### config.mk
export PLATFORM = ihp-sg13g2
export DESIGN_NAME = ram_arbiter
export DESIGN_NICKNAME = d
export VERILOG_FILES = /design/src/rtl/ram_arbiter.sv
export SDC_FILE = /design/constraint.sdc
export NUM_CORES = 1
export LEC_CHECK = 0
export ABC_AREA = 1
export BUFFER_PORTS_ARGS = -buffer_cell sg13g2_buf_4
export CORE_ASPECT_RATIO = 1.25
export CORE_UTILIZATION = 35
export DETAILED_ROUTE_END_ITERATION = 8
export GPL_ROUTABILITY_DRIVEN = 0
export SLEW_MARGIN = 20
export SYNTH_ARGS = -nofsm -noshare
export SYNTH_HDL_FRONTEND = slang
export SYNTH_SLANG_ARGS = --single-unit
### constraint.sdc
create_clock -name clk -period 0.8 [get_ports clk]
set_input_delay 0.2 -clock clk [delete_from_list [all_inputs] [get_ports clk]]
set_output_delay 0.2 -clock clk [all_outputs]
set_load 0.01 [all_outputs]
### src/rtl/ram_arbiter.sv
// Two-port arbiter and sequencer for a single-port synchronous RAM with a registered read.
// Build option RAM_ARB_FIXED_PRIO_EN selects fixed priority (port 0 first) instead of round-robin.
module ram_arbiter #(
    parameter int DATA_W   = 8,
    parameter int ADDR_W   = 6,
    parameter int READ_LAT = 1
) (
    input  logic              clk,
    input  logic              rst_n,
    input  logic              req0,
    input  logic              req1,
    input  logic              we0,
    input  logic              we1,
    input  logic [ADDR_W-1:0] addr0,
    input  logic [ADDR_W-1:0] addr1,
    input  logic [DATA_W-1:0] wdata0,
    input  logic [DATA_W-1:0] wdata1,
    output logic              gnt0,
    output logic              gnt1,
    output logic              rvalid0,
    output logic              rvalid1,
    output logic [DATA_W-1:0] rdata0,
    output logic [DATA_W-1:0] rdata1,
    output logic              ram_we,
    output logic [ADDR_W-1:0] ram_addr,
    output logic [DATA_W-1:0] ram_data,
    input  logic [DATA_W-1:0] ram_q,
    output logic              busy,
    output logic [1:0]        dbg_state
);

    // Handshake: a requester holds req/we/addr/wdata stable until it sees its one-cycle gnt;
    // a req still high when the FSM is back in IDLE counts as a fresh command. rvalid is a
    // one-cycle pulse and rdata holds until that port's next read completes.
    typedef enum logic [1:0] {
        IDLE   = 2'd0,
        ACCESS = 2'd1,
        RDWAIT = 2'd2
    } state_t;

    localparam int              CNT_W    = 2;
    localparam logic [CNT_W-1:0] CNT_LOAD = CNT_W'(READ_LAT - 1);

    state_t              state_q;
    logic [CNT_W-1:0]    cnt_q;
    logic                id_q;
    logic                gnt0_q, gnt1_q;
    logic                rvalid0_q, rvalid1_q;
    logic [DATA_W-1:0]   rdata0_q, rdata1_q;
    logic                ram_we_q;
    logic [ADDR_W-1:0]   ram_addr_q;
    logic [DATA_W-1:0]   ram_data_q;

    logic                any_req_d;
    logic                win_d;

    assign any_req_d = req0 | req1;

`ifdef RAM_ARB_FIXED_PRIO_EN
    assign win_d = ~req0;
`else
    logic ptr_q;

    assign win_d = (req0 && req1) ? ptr_q : req1;

    // The favoured port becomes whichever one was not just granted.
    always_ff @(posedge clk or negedge rst_n) begin
        if (!rst_n) begin
            ptr_q <= 1'b0;
        end else if (state_q == IDLE && any_req_d) begin
            ptr_q <= ~win_d;
        end
    end
`endif

    always_ff @(posedge clk or negedge rst_n) begin
        if (!rst_n) begin
            state_q    <= IDLE;
            cnt_q      <= '0;
            id_q       <= 1'b0;
            gnt0_q     <= 1'b0;
            gnt1_q     <= 1'b0;
            rvalid0_q  <= 1'b0;
            rvalid1_q  <= 1'b0;
            rdata0_q   <= '0;
            rdata1_q   <= '0;
            ram_we_q   <= 1'b0;
            ram_addr_q <= '0;
            ram_data_q <= '0;
        end else begin
            gnt0_q    <= 1'b0;
            gnt1_q    <= 1'b0;
            rvalid0_q <= 1'b0;
            rvalid1_q <= 1'b0;
            case (state_q)
                IDLE: begin
                    if (any_req_d) begin
                        id_q       <= win_d;
                        gnt0_q     <= ~win_d;
                        gnt1_q     <= win_d;
                        ram_we_q   <= win_d ? we1 : we0;
                        ram_addr_q <= win_d ? addr1 : addr0;
                        ram_data_q <= win_d ? wdata1 : wdata0;
                        state_q    <= ACCESS;
                    end
                end
                ACCESS: begin
                    // The RAM samples the command on the edge that leaves this state.
                    ram_we_q <= 1'b0;
                    if (ram_we_q) begin
                        state_q <= IDLE;
                    end else begin
                        cnt_q   <= CNT_LOAD;
                        state_q <= RDWAIT;
                    end
                end
                RDWAIT: begin
                    if (cnt_q == '0) begin
                        if (id_q) begin
                            rdata1_q  <= ram_q;
                            rvalid1_q <= 1'b1;
                        end else begin
                            rdata0_q  <= ram_q;
                            rvalid0_q <= 1'b1;
                        end
                        state_q <= IDLE;
                    end else begin
                        cnt_q <= cnt_q - 1'b1;
                    end
                end
                default: state_q <= IDLE;
            endcase
        end
    end

    assign gnt0      = gnt0_q;
    assign gnt1      = gnt1_q;
    assign rvalid0   = rvalid0_q;
    assign rvalid1   = rvalid1_q;
    assign rdata0    = rdata0_q;
    assign rdata1    = rdata1_q;
    assign ram_we    = ram_we_q;
    assign ram_addr  = ram_addr_q;
    assign ram_data  = ram_data_q;
    assign busy      = (state_q != IDLE);
    assign dbg_state = state_q;

endmodule

### ihp-sg13g2_excerpts/config.mk
# From ihp-sg13g2/config.mk (excerpt)
# The design's config.mk overrides what is set with ?=.
export DONT_USE_CELLS += \
sg13g2_lgcp_1 \
sg13g2_sighold \
sg13g2_slgcp_1 \
sg13g2_dfrbp_2
export IO_PLACER_V ?= Metal2
export IO_PLACER_H ?= Metal3
export MIN_ROUTING_LAYER    ?= Metal2
export MAX_ROUTING_LAYER    ?= Metal5
### ihp-sg13g2_excerpts/tech.lef
# From ihp-sg13g2/lef/sg13g2_tech.lef (excerpt)
LAYER Metal1
  TYPE ROUTING ;
  DIRECTION HORIZONTAL ;
  PITCH 0.42 ;
  WIDTH 0.16 ;
END Metal1
LAYER Metal2
  TYPE ROUTING ;
  DIRECTION VERTICAL ;
  PITCH 0.48 ;
  WIDTH 0.20 ;
END Metal2
LAYER Metal3
  TYPE ROUTING ;
  DIRECTION HORIZONTAL ;
  PITCH 0.42 ;
  WIDTH 0.20 ;
END Metal3
LAYER Metal4
  TYPE ROUTING ;
  DIRECTION VERTICAL ;
  PITCH 0.48 ;
  WIDTH 0.20 ;
END Metal4
LAYER Metal5
  TYPE ROUTING ;
  DIRECTION HORIZONTAL ;
  PITCH 0.42 ;
  WIDTH 0.20 ;
END Metal5
# From ihp-sg13g2/lef/sg13g2_stdcell.lef (excerpt)
SITE CoreSite
  CLASS CORE ;
  SIZE 0.48 BY 3.78 ;
END CoreSite
### ihp-sg13g2_excerpts/setRC.tcl
# From ihp-sg13g2/setRC.tcl (excerpt)
# Resistance in kohm and capacitance in pF, per um of wire. Final timing uses extracted values instead.
set_layer_rc -layer Metal2 -resistance 2.53519E-03 -capacitance 1.69121E-04
set_layer_rc -layer Metal3 -resistance 1.54329E-03 -capacitance 1.82832E-04
set_layer_rc -layer Metal4 -resistance 6.31424E-04 -capacitance 1.66454E-04
set_layer_rc -layer Metal5 -resistance 6.84051E-04 -capacitance 8.57431E-05
set_wire_rc -signal -resistance 2.07259E-03 -capacitance 1.73072E-04
set_wire_rc -clock -resistance 2.48603E-03 -capacitance 1.44812E-04
### ihp-sg13g2_excerpts/cells.lib
/* Excerpt of the cell library that the flow read, with its values unchanged. Cells: for some kinds
   of gate, the type with the most total area after synthesis of the first run. Some cells of the
   worst setup path after layout of the first run are included. Some of that path's arcs have their
   delay table, with only the index points near the path's slews and loads. Other cells, attributes
   and tables are omitted. */
/* ihp-sg13g2/lib/sg13g2_stdcell_typ_1p20V_25C.lib */
library (sg13g2_stdcell_typ_1p20V_25C) {
  delay_model : table_lookup;
  capacitive_load_unit (1,pf);
  leakage_power_unit : "1pW";
  time_unit : "1ns";
  voltage_unit : "1V";
  input_threshold_pct_fall : 50;
  input_threshold_pct_rise : 50;
  nom_temperature : 25;
  nom_voltage : 1.2;
  output_threshold_pct_fall : 50;
  output_threshold_pct_rise : 50;
  slew_lower_threshold_pct_fall : 20;
  slew_lower_threshold_pct_rise : 20;
  slew_upper_threshold_pct_fall : 80;
  slew_upper_threshold_pct_rise : 80;
  operating_conditions (sg13g2_stdcell_typ_1p20V_25C) {
    process : 1;
    temperature : 25;
    voltage : 1.2;
  }
  lu_table_template (TIMING_DELAY_7x7ds1) {
    variable_1 : input_net_transition;
    variable_2 : total_output_net_capacitance;
  }
  cell (sg13g2_buf_1) {
    area : 7.2576;
    pin (X) {
      direction : "output";
      function : "A";
      timing () {
        related_pin : "A";
        timing_sense : positive_unate;
        timing_type : combinational;
        cell_rise (TIMING_DELAY_7x7ds1) {
          index_1 ("0.0186, 0.0966");
          index_2 ("0.001, 0.0234, 0.039");
          values ( \
            "0.0497009, 0.115315, 0.158891", \
            "0.0829743, 0.149228, 0.192875" \
          );
        }
      }
    }
    pin (A) {
      direction : "input";
      capacitance : 0.00226339;
      rise_capacitance : 0.00229273;
      fall_capacitance : 0.00223405;
    }
  }
  cell (sg13g2_buf_8) {
    area : 23.5872;
    pin (X) {
      direction : "output";
      function : "A";
      timing () {
        related_pin : "A";
        timing_sense : positive_unate;
        timing_type : combinational;
        cell_rise (TIMING_DELAY_7x7ds1) {
          index_1 ("0.0186, 0.0966");
          index_2 ("0.001, 0.1872, 0.312");
          values ( \
            "0.0558704, 0.128711, 0.172578", \
            "0.0936785, 0.167695, 0.211413" \
          );
        }
      }
    }
    pin (A) {
      direction : "input";
      capacitance : 0.00856578;
      rise_capacitance : 0.00870885;
      fall_capacitance : 0.00842272;
    }
  }
  cell (sg13g2_dfrbpq_1) {
    area : 48.9888;
    cell_leakage_power : 510.516;
    pin (Q) {
      direction : "output";
      function : "IQ";
    }
    pin (CLK) {
      direction : "input";
      capacitance : 0.00276968;
      rise_capacitance : 0.00296935;
      fall_capacitance : 0.00253673;
    }
    pin (D) {
      direction : "input";
      capacitance : 0.00141962;
      rise_capacitance : 0.00140953;
      fall_capacitance : 0.00142972;
    }
    pin (RESET_B) {
      direction : "input";
      capacitance : 0.00508666;
      rise_capacitance : 0.00509659;
      fall_capacitance : 0.00507838;
    }
    ff (IQ,IQN) {
      clear : "RESET_B'";
      clocked_on : "CLK";
      next_state : "D";
    }
  }
  cell (sg13g2_dfrbpq_2) {
    area : 50.8032;
    pin (Q) {
      direction : "output";
      function : "IQ";
      timing () {
        related_pin : "CLK";
        timing_sense : non_unate;
        timing_type : rising_edge;
        cell_rise (TIMING_DELAY_7x7ds1) {
          index_1 ("0.0186, 0.0966, 0.174");
          index_2 ("0.001, 0.0468, 0.078");
          values ( \
            "0.167479, 0.239245, 0.282804", \
            "0.205028, 0.276785, 0.320311", \
            "0.230715, 0.302456, 0.345941" \
          );
        }
      }
    }
    pin (CLK) {
      direction : "input";
      capacitance : 0.00277906;
      rise_capacitance : 0.00297907;
      fall_capacitance : 0.00254571;
    }
    pin (D) {
      direction : "input";
      capacitance : 0.00142328;
      rise_capacitance : 0.00141333;
      fall_capacitance : 0.00143324;
    }
    pin (RESET_B) {
      direction : "input";
      capacitance : 0.00513072;
      rise_capacitance : 0.00514108;
      fall_capacitance : 0.00512209;
    }
    ff (IQ,IQN) {
      clear : "RESET_B'";
      clocked_on : "CLK";
      next_state : "D";
    }
  }
  cell (sg13g2_nand3_1) {
    area : 9.072;
    cell_leakage_power : 87.1848;
    pin (Y) {
      direction : "output";
      function : "!(A*B*C)";
    }
    pin (A) {
      direction : "input";
      capacitance : 0.00287977;
      rise_capacitance : 0.00291574;
      fall_capacitance : 0.0028438;
    }
    pin (B) {
      direction : "input";
      capacitance : 0.00300949;
      rise_capacitance : 0.00311491;
      fall_capacitance : 0.00290407;
    }
    pin (C) {
      direction : "input";
      capacitance : 0.00297917;
      rise_capacitance : 0.00310025;
      fall_capacitance : 0.00285809;
    }
  }
  cell (sg13g2_o21ai_1) {
    area : 9.072;
    cell_leakage_power : 126.64;
    pin (Y) {
      direction : "output";
      function : "!((A1+A2)*B1)";
    }
    pin (A1) {
      direction : "input";
      capacitance : 0.00337155;
      rise_capacitance : 0.00346418;
      fall_capacitance : 0.00327892;
    }
    pin (A2) {
      direction : "input";
      capacitance : 0.0033406;
      rise_capacitance : 0.00352754;
      fall_capacitance : 0.00315366;
    }
    pin (B1) {
      direction : "input";
      capacitance : 0.00320963;
      rise_capacitance : 0.00329962;
      fall_capacitance : 0.00311964;
    }
  }
}
### Cells and area after synthesis of the first run, for the excerpt's cell types

Cells by type:

| cell | number | area (um^2) |
|---|---|---|
| dfrbpq_1 | 41 | 2008.5 |
| nand3_1 | 32 | 290.3 |
| o21ai_1 | 18 | 163.3 |
| buf_8 | 6 | 141.5 |
| buf_1 | 2 | 14.5 |
| other types (13) | 92 | 753.0 |
| total | 191 | 3371.2 |

### Worst setup path after layout of the first run, arc by arc

Extracted parasitics: loads include the wires, and delays are computed at the effective capacitance, not at the whole load.

| start of the path | value |
|---|---|
| path kind | register -> output |
| clock arrival at the launching flip-flop | 0.2188 ns |

Arcs:

| cell | pins | transitions | wire delay to the input (ns) | input transition (ns) | fanout | output load (pF) | arc delay (ns) | output arrival (ns) |
|---|---|---|---|---|---|---|---|---|
| dfrbpq_2 | CLK->Q | rise->rise | 0.0000 | 0.0428 | 4 | 0.0231 | 0.2136 | 0.4323 |
| buf_1 | A->X | rise->rise | 0.0003 | 0.0587 | 1 | 0.0114 | 0.0974 | 0.5300 |
| buf_8 | A->X | rise->rise | 0.0002 | 0.0555 | 2 | 0.0138 | 0.0788 | 0.6090 |
| buf_8 | A->X | rise->rise | 0.0002 | 0.0221 | 1 | 0.0129 | 0.0622 | 0.6714 |

| end of the path | value |
|---|---|
| data arrival time | 0.6716 ns |
| required time | 0.6000 ns |
| slack | -0.0716 ns |

==> out/results.ini, run 1 <==
[layout]
final_area_mm2=0.005294
utilization_pct=57.26
drive_above_1_share_pct=46.65
finalNetCount=365
insertedDiodeCount=0
area_delta_synth_final_pct=57.05

[worst_setup_path]
end_kind=output port
rr_startpoint=dbg_state[1]
crit_path_cell_trace=buf_1 -> buf_8 -> buf_8
required_ns=0.60
max_stage_delay_ns=0.21
crit_arrival_ns=0.67
critPathLaunchType=register
crit_type=reg2out
startpoint=dbg_state[0]
crit_path_top_delay_cell=dfrbpq_2
r2r_end=ram_data[2]
r2r_setup_slack_ns=-0.04
crit_top_cell=buf_8
rr_worst_depth=7
path_max_fanout=4
endpoint=dbg_state[0]

[logic_synthesis]
synth_top_area_share_pct=59.58
synthDistinctLibCells=18
avgSynthCellArea_um2=17.65
synth-seq-cells=41
synthTopCellsByCount=41 x dfrbpq_1, 34 x nand2_1, 32 x nand3_1, 19 x inv_1, 18 x o21ai_1
yosysMostFrequentCell=dfrbpq_1
yosysWarnings=1
syn_area_mm2=0.003371
synth-seq-area-share_pct=59.58
syn_nets=233
synth_cells=191
synthTopCellsByArea=dfrbpq_1 60%, nand3_1 8.6%, nand2_1 7.3%
synth_top_area_cell=dfrbpq_1
synth_ff_type=dfrbpq_1

[timing]
slew_headroom_pct=94.21
timing.final.crit_period_ns=0.8716
fmax_mhz=1147
fin_skew_ns=0.005718
timing.final.ws_setup_ns=-0.07157
worst_slew_pin_slew_ns=0.1451
setup_viol_count_final=30
drv_fanout=0
final.period_utilization_pct=108.9
holdWs_ns=0.1674
finalHoldViolations=0
drv_slew=0
rsz0062_at_grt=yes

[floorplan]
core_mm2=0.009246
tap_cells=0
dieWidth_um=122.8
initial_core_util_pct=36.46
die_y_um=144.7
num_rows=28
floorplan.die_area_mm2=0.01777
ios=80

[pwr]
leakagePower_nw=293.0
irDropWorstVdd_mv=25.76
p_per_area_mw_per_mm2=1689

[placed_design]
place_hpwl_um=6226
dpl_cell_area_mm2=0.004841
io_buffers=79

[cts]
insertion_delay_ns=0.22
root_buffer=buf_4
cts_buffers=9
cts_sinks=41
cts_tree=built
h-tree-depth=3
clkTransAtPathRegs_ns=0.04
cts.path.max_buffers=2

[drt]
vias=1723
dr.pass1.iters=4
drc=0
wl_per_cell_um=24.25
viasPerCell=5.253
ant_nets=0
drtIter0Drc=70
wl_um=7953

[global_routing]
grt_pass1_wl_um=12420
grt_usage_pct=6.332
grt_antenna_before_repair=0
overflow=0
grt_pass1_vias=1855
grt_max_degree=9

[status]
violations=negative setup slack
status=complete, but fails checks

[hold_path]
hold_class=in2async

[flow_run]
maxCapViolations=0

## placed cells by master, fill, tap and decap left out, types with 5 or more instances in the layout
master / Yosys / routed
buf_1: 2 / 21
buf_2: 1 / 11
buf_4: 3 / 92
buf_8: 6 / 18
dfrbpq_1: 41 / 38
inv_1: 19 / 26
nand2_1: 34 / 18
nand2_2: 4 / 20
nand3_1: 32 / 32
nand4_1: 15 / 15
nor2_2: 3 / 5
o21ai_1: 18 / 18
## cell families (layout without fill, tap and decap cells)
| kind of cell | count (synthesis) | after routing | synth area share [%] |
|---|---|---|---|
| buffers and inverters | 34 | 171 | 10.01 |
| AO/OA/AOI/OAI | 19 | 19 | 5.113 |
| flip-flops | 41 | 41 | 59.58 |
| AND/OR/NAND/NOR | 97 | 97 | 25.30 |
## worst max-delay path: cells and delay by family, from the launching register on
kind,cells,cell delay (ns)
buffers and inverters,3,0.24
DFF,1,0.21
## worst min path at each step
stage | start | slack, ns | to | cells past startpoint
3_5_place_dp | rdata0[3] | 0.28 | rdata0[3] | 2
2_1_floorplan | cnt_q[1] | 0.26 | cnt_q[1] | 2
6_report | rst_n | 0.17 | rdata1[1] | 1
5_1_grt | rst_n | 0.14 | rdata1[1] | 1
3_3_place_gp | rdata1[3] | 0.28 | rdata1[3] | 2
4_1_cts | rst_n | 0.16 | rdata1[1] | 1
## what timing repair did
action                     in CTS  in global routing
pin swaps                      25                  9
hold buffers                    0                  0
setup buffers                   6                  4
setup endpoints to repair      26                 43
gates resized for setup        24                 19
## through the flow
step | setup slack, ns | TNS [ns] | std cells | power (mW)
finish | -0.07157 | -0.6173 | 328 | 8.943
floorplan | 0.004166 | 0 | 191 | 5.795
global placement | -0.01487 | -0.1110 | 303 | 7.459
CTS | -0.07944 | -1.042 | 324 | 8.797
detailed placement | -0.06142 | -0.2777 | 303 | 7.520
global route | -0.1362 | -3.188 | 328 | 9.491
## flip-flops by register name (all words and copies together), names as in the netlist, 2 cells and up
| signal | flops |
|---|---|
| cnt_q | 2 |
| dbg_state | 2 |
| ram_addr | 6 |
| ram_data | 8 |
| rdata0 | 8 |
| rdata1 | 8 |
## metal layers
metal	vias to the layer above	global-route usage [%]	routed length, um
Metal1	943	-	-
Metal2	762	16.36	4367
Metal3	18	9.802	3491
Metal4	0	0	94
Metal5	-	0	0
## layout make-up
cell class | instances | area, um^2
Clock inverter | 7 | 38.10
Timing Repair Buffer | 133 | 1882
Sequential cell | 41 | 2014
Fill cell | 512 | 3952
Inverter | 22 | 132.5
Multi-Input combinational cell | 116 | 1098
Clock buffer | 9 | 130.6
## power breakdown
part	switching [mW]	total, mW	internal (mW)
clock network	0.477	0.917	0.440
logic	1.53	3.59	2.06
registers	0.373	4.43	4.06
No activity file was read; power rests on OpenSTA's default activity.
==> inputs of run 2 (changes only) <==
--- a/config.mk
+++ b/config.mk
@@ -8,6 +8,7 @@
 export ABC_AREA = 1
 export BUFFER_PORTS_ARGS = -buffer_cell sg13g2_buf_4
 export CORE_ASPECT_RATIO = 1.25
+export CORE_MARGIN = 30
 export CORE_UTILIZATION = 35
 export DETAILED_ROUTE_END_ITERATION = 8
 export GPL_ROUTABILITY_DRIVEN = 0
==> run 2 against run 1 <==
Effect of this change:
- the run still ends with negative setup slack unresolved
- maximum frequency shrank 2.0%
- clock power fell by 0.5%
- worst hold slack lost 0.0082 ns
- register-to-register slack got worse by 0.05 ns
- clock skew up 0.0012 ns
- cell area shrank 3.5%
- sequential power about the same
- critical path depth grew 3
- flip-flop and latch count stayed put
==> out/results.ini, run 2 (synthesis results as in run 1) <==
[timing]
slew_headroom_pct=92.30  ; -1.9 points
finalHoldViolations=0  ; unchanged
worst_slew_pin_slew_ns=0.1931  ; +0.04802 ns
fin_skew_ns=0.006929  ; +0.001211 ns
drv_fanout=0  ; unchanged
timing.final.crit_period_ns=0.8889  ; +0.01737 ns
fmax_mhz=1125  ; -2.0%
rsz0062_at_grt=yes
timing.final.ws_setup_ns=-0.08893  ; -0.01737 ns
final.period_utilization_pct=111.1  ; +2.2 points
setup_viol_count_final=38  ; +27%
holdWs_ns=0.1592  ; -0.008199 ns
drv_slew=0  ; unchanged

[global_routing]
grt_pass1_wl_um=13100  ; +5.4%
overflow=0  ; unchanged
grt_pass1_vias=1765  ; -4.9%
grt_max_degree=9  ; unchanged
grt_antenna_before_repair=0  ; unchanged
grt_usage_pct=4.901  ; -1.4 points

[cts]
cts_tree=built
cts_hold_buf=0  ; unchanged
root_buffer=buf_4
h-tree-depth=3  ; unchanged
cts_buffers=9  ; unchanged
cts.path.max_buffers=2  ; unchanged
clkTransAtPathRegs_ns=0.05  ; about the same
cts_sinks=41  ; unchanged
insertion_delay_ns=0.23  ; about the same

[drt]
ant_nets=0  ; unchanged
viasPerCell=5.143  ; -2.1%
route.metal4.wl_um=95  ; +1.1%
dr.pass1.iters=4  ; unchanged
dr_wl_metal3_um=4080  ; +17%
vias=1651  ; -4.2%
wl_per_cell_um=28.03  ; +16%
drtIter0Drc=60  ; -14%
wl_metal2_um=4822  ; +10%
drc=0  ; unchanged
wl_um=8998  ; +13%

[layout]
drive_above_1_share_pct=44.24  ; -2.4 points
fill_cells=544  ; +6.3%
final_common_cell=buf_4
utilization_pct=55.26  ; -2.0 points
layoutNonFillerInstCount=321  ; -2.1%
finalNetCount=358  ; -1.9%
final_cell_mix=93 x buf_4, 39 x dfrbpq_1, 32 x nand3_1, 26 x inv_1, 22 x buf_1
insertedDiodeCount=0  ; unchanged
area_delta_synth_final_pct=51.56

[worst_setup_path]
critPathLaunchType=register
rr_worst_depth=6  ; -1
startpoint=dbg_state[0]
r2r_end=ram_data[3]
required_ns=0.91  ; +0.31 ns
crit_arrival_ns=1.00  ; +0.33 ns
crit_type=reg2reg
r2r_setup_slack_ns=-0.09  ; -0.05 ns
endpoint=ram_data[3]
rr_startpoint=dbg_state[0]
end_kind=register
path_max_fanout=7  ; +3

[pwr]
combPwrFrac_pct=39.1  ; -1.1 points
switching_share_pct=26.78  ; +0.17 points
irDropWorstVdd_mv=15.84  ; -39%
clkPwrFrac_pct=10.4  ; about the same
p_per_area_mw_per_mm2=1716  ; +1.6%
power.internal_mw=6.418  ; -2.2%
seqPwrFrac_pct=50.5  ; +0.9 points
netSwitchingPower_mw=2.348  ; -1.3%
leakagePower_nw=294.0  ; +0.37%

[hold_path]
hold_class=in2reg
min_from=wdata0[4]

[placed_design]
dp_worst_setup_slack_ns=-0.05756  ; +0.003859 ns
place_hpwl_um=7315  ; +17%
place_inst=299  ; -1.3%
io_buffers=79  ; unchanged

[floorplan]
num_rows=28  ; unchanged
floorplan.die_area_mm2=0.02508  ; +41%
dieWidth_um=147.8  ; +20%
tap_cells=0  ; unchanged
core_mm2=0.009246  ; unchanged
die_y_um=169.7  ; +17%
ios=80  ; unchanged
initial_core_util_pct=36.46  ; unchanged

[flow_run]
maxCapViolations=0  ; unchanged

[status]
violations=negative setup slack
status=complete, but fails checks

==> run 2: cell count changes in the layout (fill, tap and decap cells not counted) <==
| cell | delta |
|---|---|
| buf_8 | -8 |
| nand2_1 | +3 |
| nand2_2 | -3 |
| buf_1 | +1 |
| buf_2 | -1 |
| buf_4 | +1 |
| dfrbpq_1 | +1 |
| dfrbpq_2 | -1 |
| nor2_1 | -1 |
| nor2_2 | +1 |
==> run 2: final cells by class <==
type | instances | area (um^2) | share of cell area (%)
clock buffers | 9 | 130.6 | 2.557
clock inverters | 7 | 38.10 | 0.7457
inverters | 22 | 132.5 | 2.592
multi-input cells | 116 | 1090 | 21.34
flip-flops and latches | 41 | 2012 | 39.38
repair buffers | 126 | 1706 | 33.38
==> run 2: power by group through the flow <==
stage / clock network, mW / logic (mW) / registers, mW
4_1_cts: 0.947 / 3.47 / 4.43
2_1_floorplan: 0 / 1.26 / 4.54
5_1_grt: 1.04 / 3.76 / 4.50
3_5_place_dp: 0 / 3.08 / 4.43
3_3_place_gp: 0 / 3.02 / 4.42
6_report: 0.912 / 3.43 / 4.42
==> run 2: worst max-delay path, stage by stage, from the launching register on <==
cell	delay, ns
dfrbpq_2	0.21
buf_1	0.08
buf_8	0.08
nor2_2	0.11
buf_8	0.11
nand4_1	0.10
nand3_1	0.07
==> run 2: how the worst min path moves through the flow <==
| stage | to | depth (start not counted) |
|---|---|---|
| 3_5_place_dp | rdata0[3] | 2 |
| 4_1_cts | ram_data[4] | 3 |
| 3_3_place_gp | rdata0[3] | 2 |
| 5_1_grt | ram_data[4] | 3 |
| 2_1_floorplan | cnt_q[1] | 2 |
| 6_report | ram_data[4] | 3 |
==> run 2: timing repair <==
item | in CTS | in global routing
setup endpoints to repair | 29 | 43
setup buffers | 6 | 1
resized for setup | 23 | 12
pin swaps | 13 | 9
==> run 2: routing by layer <==
metal	share of wire (%)	track usage, %	up-vias
Metal1	-	-	927
Metal2	54	11.88	701
Metal3	45	8.069	23
Metal4	1.1	0.03621	0
Metal5	0	0	-
==> run 2: metrics by stage <==
step / TNS [ns] / cell area (um^2) / power, mW
2_1_floorplan: 0 / 3400 / 5.795
3_3_place_gp: -0.2241 / 4737 / 7.439
3_5_place_dp: -0.5788 / 4737 / 7.508
4_1_cts: -2.095 / 5077 / 8.844
5_1_grt: -3.999 / 5109 / 9.289
6_report: -1.782 / 5109 / 8.766
==> inputs of run 3 (changes only) <==
--- a/config.mk
+++ b/config.mk
@@ -5,13 +5,13 @@
 export SDC_FILE = /design/constraint.sdc
 export NUM_CORES = 1
 export LEC_CHECK = 0
-export ABC_AREA = 1
 export BUFFER_PORTS_ARGS = -buffer_cell sg13g2_buf_4
 export CORE_ASPECT_RATIO = 1.25
 export CORE_MARGIN = 30
 export CORE_UTILIZATION = 35
 export DETAILED_ROUTE_END_ITERATION = 8
 export GPL_ROUTABILITY_DRIVEN = 0
+export PLACE_DENSITY = 0.73
 export SLEW_MARGIN = 20
 export SYNTH_ARGS = -nofsm -noshare
 export SYNTH_HDL_FRONTEND = slang
==> run 3 against run 2 <==
Effect of this change:
- core utilization grew 1.8 points
- sequential share of layout area is 0.79 points lower
- clock power fell by 0.9%
- non-clock buffer count up 8
- critical path depth did not move
- critical path type unchanged
- the flow still finishes with violations (negative setup slack)
- die area decreased by 1.2%
- highest routed layer unchanged
- global-route usage fell by 0.12 points
- cell area is 2.1% higher
- maximum frequency shrank 0.14%
==> out/results.ini, run 3 <==
[status]
status=complete, but fails checks
violations=negative setup slack

[worst_setup_path]
crit_arrival_ns=1.00  ; about the same
r2r_setup_slack_ns=-0.09  ; about the same
end_kind=register
crit_path_cell_trace=nor2_2 -> buf_2 -> buf_8 -> buf_1 -> nand4_1 -> nand3_1
max_stage_delay_ns=0.21  ; about the same
required_ns=0.91  ; about the same
path_max_fanout=6  ; -1
crit_type=reg2reg
critPathLaunchType=register
crit_path_top_delay_cell=dfrbpq_2

[layout]
drive_above_1_share_pct=42.37  ; -1.9 points
utilization_pct=57.02  ; +1.8 points
final_common_cell=buf_4
fill_cells=476  ; -13%
insertedDiodeCount=0  ; unchanged
area_delta_synth_final_pct=57.83
finalNetCount=332  ; -7.3%
final_cell_mix=89 x buf_4, 39 x dfrbpq_1, 30 x nand4_1, 30 x buf_1, 18 x o21ai_1

[hold_path]
hold_class=in2reg

[logic_synthesis]
yosysMostFrequentCell=dfrbpq_1
avgSynthCellArea_um2=20.91  ; +18%
syn_area_mm2=0.003304  ; -2.0%
synth_top_area_cell=dfrbpq_1
syn_nets=200  ; -14%
synth_ff_type=dfrbpq_1
synth_cells=158  ; -17%
synth-seq-area-share_pct=60.79  ; +1.2 points
yosysWarnings=1  ; unchanged
synthTopCellsByArea=dfrbpq_1 61%, nand4_1 9.9%, mux2_1 9.3%
synthTopCellsByCount=41 x dfrbpq_1, 30 x nand4_1, 18 x o21ai_1, 17 x mux2_1, 16 x nand3_1
synth_top_area_share_pct=60.79  ; +1.2 points
synthDistinctLibCells=21  ; +3
synth-seq-cells=41  ; unchanged

[cts]
cts_buffers=9  ; unchanged
clkTransAtPathRegs_ns=0.04  ; about the same
insertion_delay_ns=0.23  ; about the same
cts_sinks=41  ; unchanged
h-tree-depth=3  ; unchanged
cts.path.max_buffers=2  ; unchanged
cts_tree=built
root_buffer=buf_4

[timing]
slew_headroom_pct=93.88  ; +1.6 points
rsz0062_at_grt=yes
fmax_mhz=1123  ; -0.14%
setup_viol_count_final=39  ; +2.6%
final.period_utilization_pct=111.3  ; +0.16 points
timing.final.ws_setup_ns=-0.09019  ; -0.001260 ns
worst_slew_pin_slew_ns=0.1534  ; -0.03971 ns
timing.final.crit_period_ns=0.8902  ; +0.001260 ns
drv_fanout=0  ; unchanged
fin_skew_ns=0.005034  ; -0.001896 ns
finalHoldViolations=0  ; unchanged
fin_setup_tns_ns=-2.112  ; -0.3302 ns
drv_slew=0  ; unchanged

[floorplan]
tap_cells=0  ; unchanged
ios=80  ; unchanged
core_mm2=0.009145  ; -1.1%
die_y_um=168.6  ; -0.65%
floorplan.die_area_mm2=0.02477  ; -1.2%
num_rows=28  ; unchanged
initial_core_util_pct=36.13  ; -0.33 points
dieWidth_um=146.9  ; -0.60%

[drt]
drtIter0Drc=109  ; +82%
vias=1642  ; -0.55%
viasPerCell=5.566  ; +8.2%
dr.pass1.iters=4  ; unchanged
wl_um=8763  ; -2.6%
wl_per_cell_um=29.71  ; +6.0%
ant_nets=0  ; unchanged
drc=0  ; unchanged

[pwr]
p_per_area_mw_per_mm2=1726  ; +0.62%
leakagePower_nw=296.3  ; +0.76%
irDropWorstVdd_mv=13.22  ; -17%

[placed_design]
io_buffers=79  ; unchanged
dp_worst_setup_slack_ns=-0.04101  ; +0.01655 ns
place_hpwl_um=7328  ; +0.18%

[global_routing]
overflow=0  ; unchanged
grt_pass1_vias=1668  ; -5.5%
grt_antenna_before_repair=0  ; unchanged
grt_usage_pct=4.776  ; -0.12 points
grt_max_degree=9  ; unchanged
grt_pass1_wl_um=12660  ; -3.4%

[flow_run]
maxCapViolations=0  ; unchanged

run 3: cell types whose count changed after synthesis, moves of 3 or more:
cell     previous run  this run
nand2_1            34         0
mux2_1              0        17
inv_1              19         3
nand3_1            32        16
nand4_1            15        30
buf_8               6         0
buf_2               1         6
nand2_2             4         1
run 3: per-stage QoR:
step | total power [mW] | std cells | area [um^2] | hold WS [ns]
after global placement | 7.653 | 266 | 4808 | 0.3028
after floorplan | 5.711 | 158 | 3324 | 0.2640
final | 9.002 | 295 | 5215 | 0.1628
after detailed placement | 7.716 | 266 | 4808 | 0.3089
after CTS | 8.988 | 287 | 5137 | 0.1573
after global routing | 9.469 | 295 | 5215 | 0.1501
run 3: cell families after synthesis:
group | Yosys count | synth area share [%]
AO/OA/AOI/OAI | 20 | 5.545
buffers and inverters | 17 | 4.997
flip-flops | 41 | 60.79
multiplexers | 17 | 9.336
AND/OR/NAND/NOR | 63 | 19.33
run 3: timing repair:
| action | CTS | global route |
|---|---|---|
| endpoints found under the setup margin | 29 | 39 |
| gates resized for setup | 12 | 4 |
| setup buffers | 6 | 9 |
| pin swaps | 28 | 22 |
| hold buffers | 0 | 0 |
run 3: area by class of cell:
type / instances / area, um^2 / area share, %
Sequential cell: 41 / 2012 / 38.59
Timing Repair Buffer: 134 / 1858 / 35.63
Clock buffer: 9 / 130.6 / 2.505
Multi-Input combinational cell: 100 / 1145 / 21.96
Clock inverter: 7 / 38.10 / 0.7307
Inverter: 4 / 30.84 / 0.5915
run 3: worst paths after layout:
kind | startpoint | endpoint | cells after the start
setup / recovery | dbg_state[1] | ram_we | 6
hold / removal | addr1[4] | ram_addr[4] | 3
setup reg to reg | dbg_state[1] | ram_we | 6
hold reg to reg | ram_addr[1] | ram_addr[1] | 2
max in group asynchronous | rst_n | ram_addr[5] | 3
min in group asynchronous | rst_n | cnt_q[0] | 1
run 3: report_power, final:
part | internal [mW] | switching, mW
sequential | 4.06 | 0.351
combinational | 2.29 | 1.40
clock | 0.439 | 0.465
run 3: critical path, delay by kind of cell (launching register included):
kind,cells,cell delay [ns]
flops,1,0.21
buf+inv,3,0.29
simple gates,3,0.27
run 3: layer usage:
metal   track usage [%]  share of wire, %  wire length (um)
Metal3            7.815                47              4126
Metal2            11.72                51              4474
Metal5                0                 0                 0
Metal4                0               1.8               162
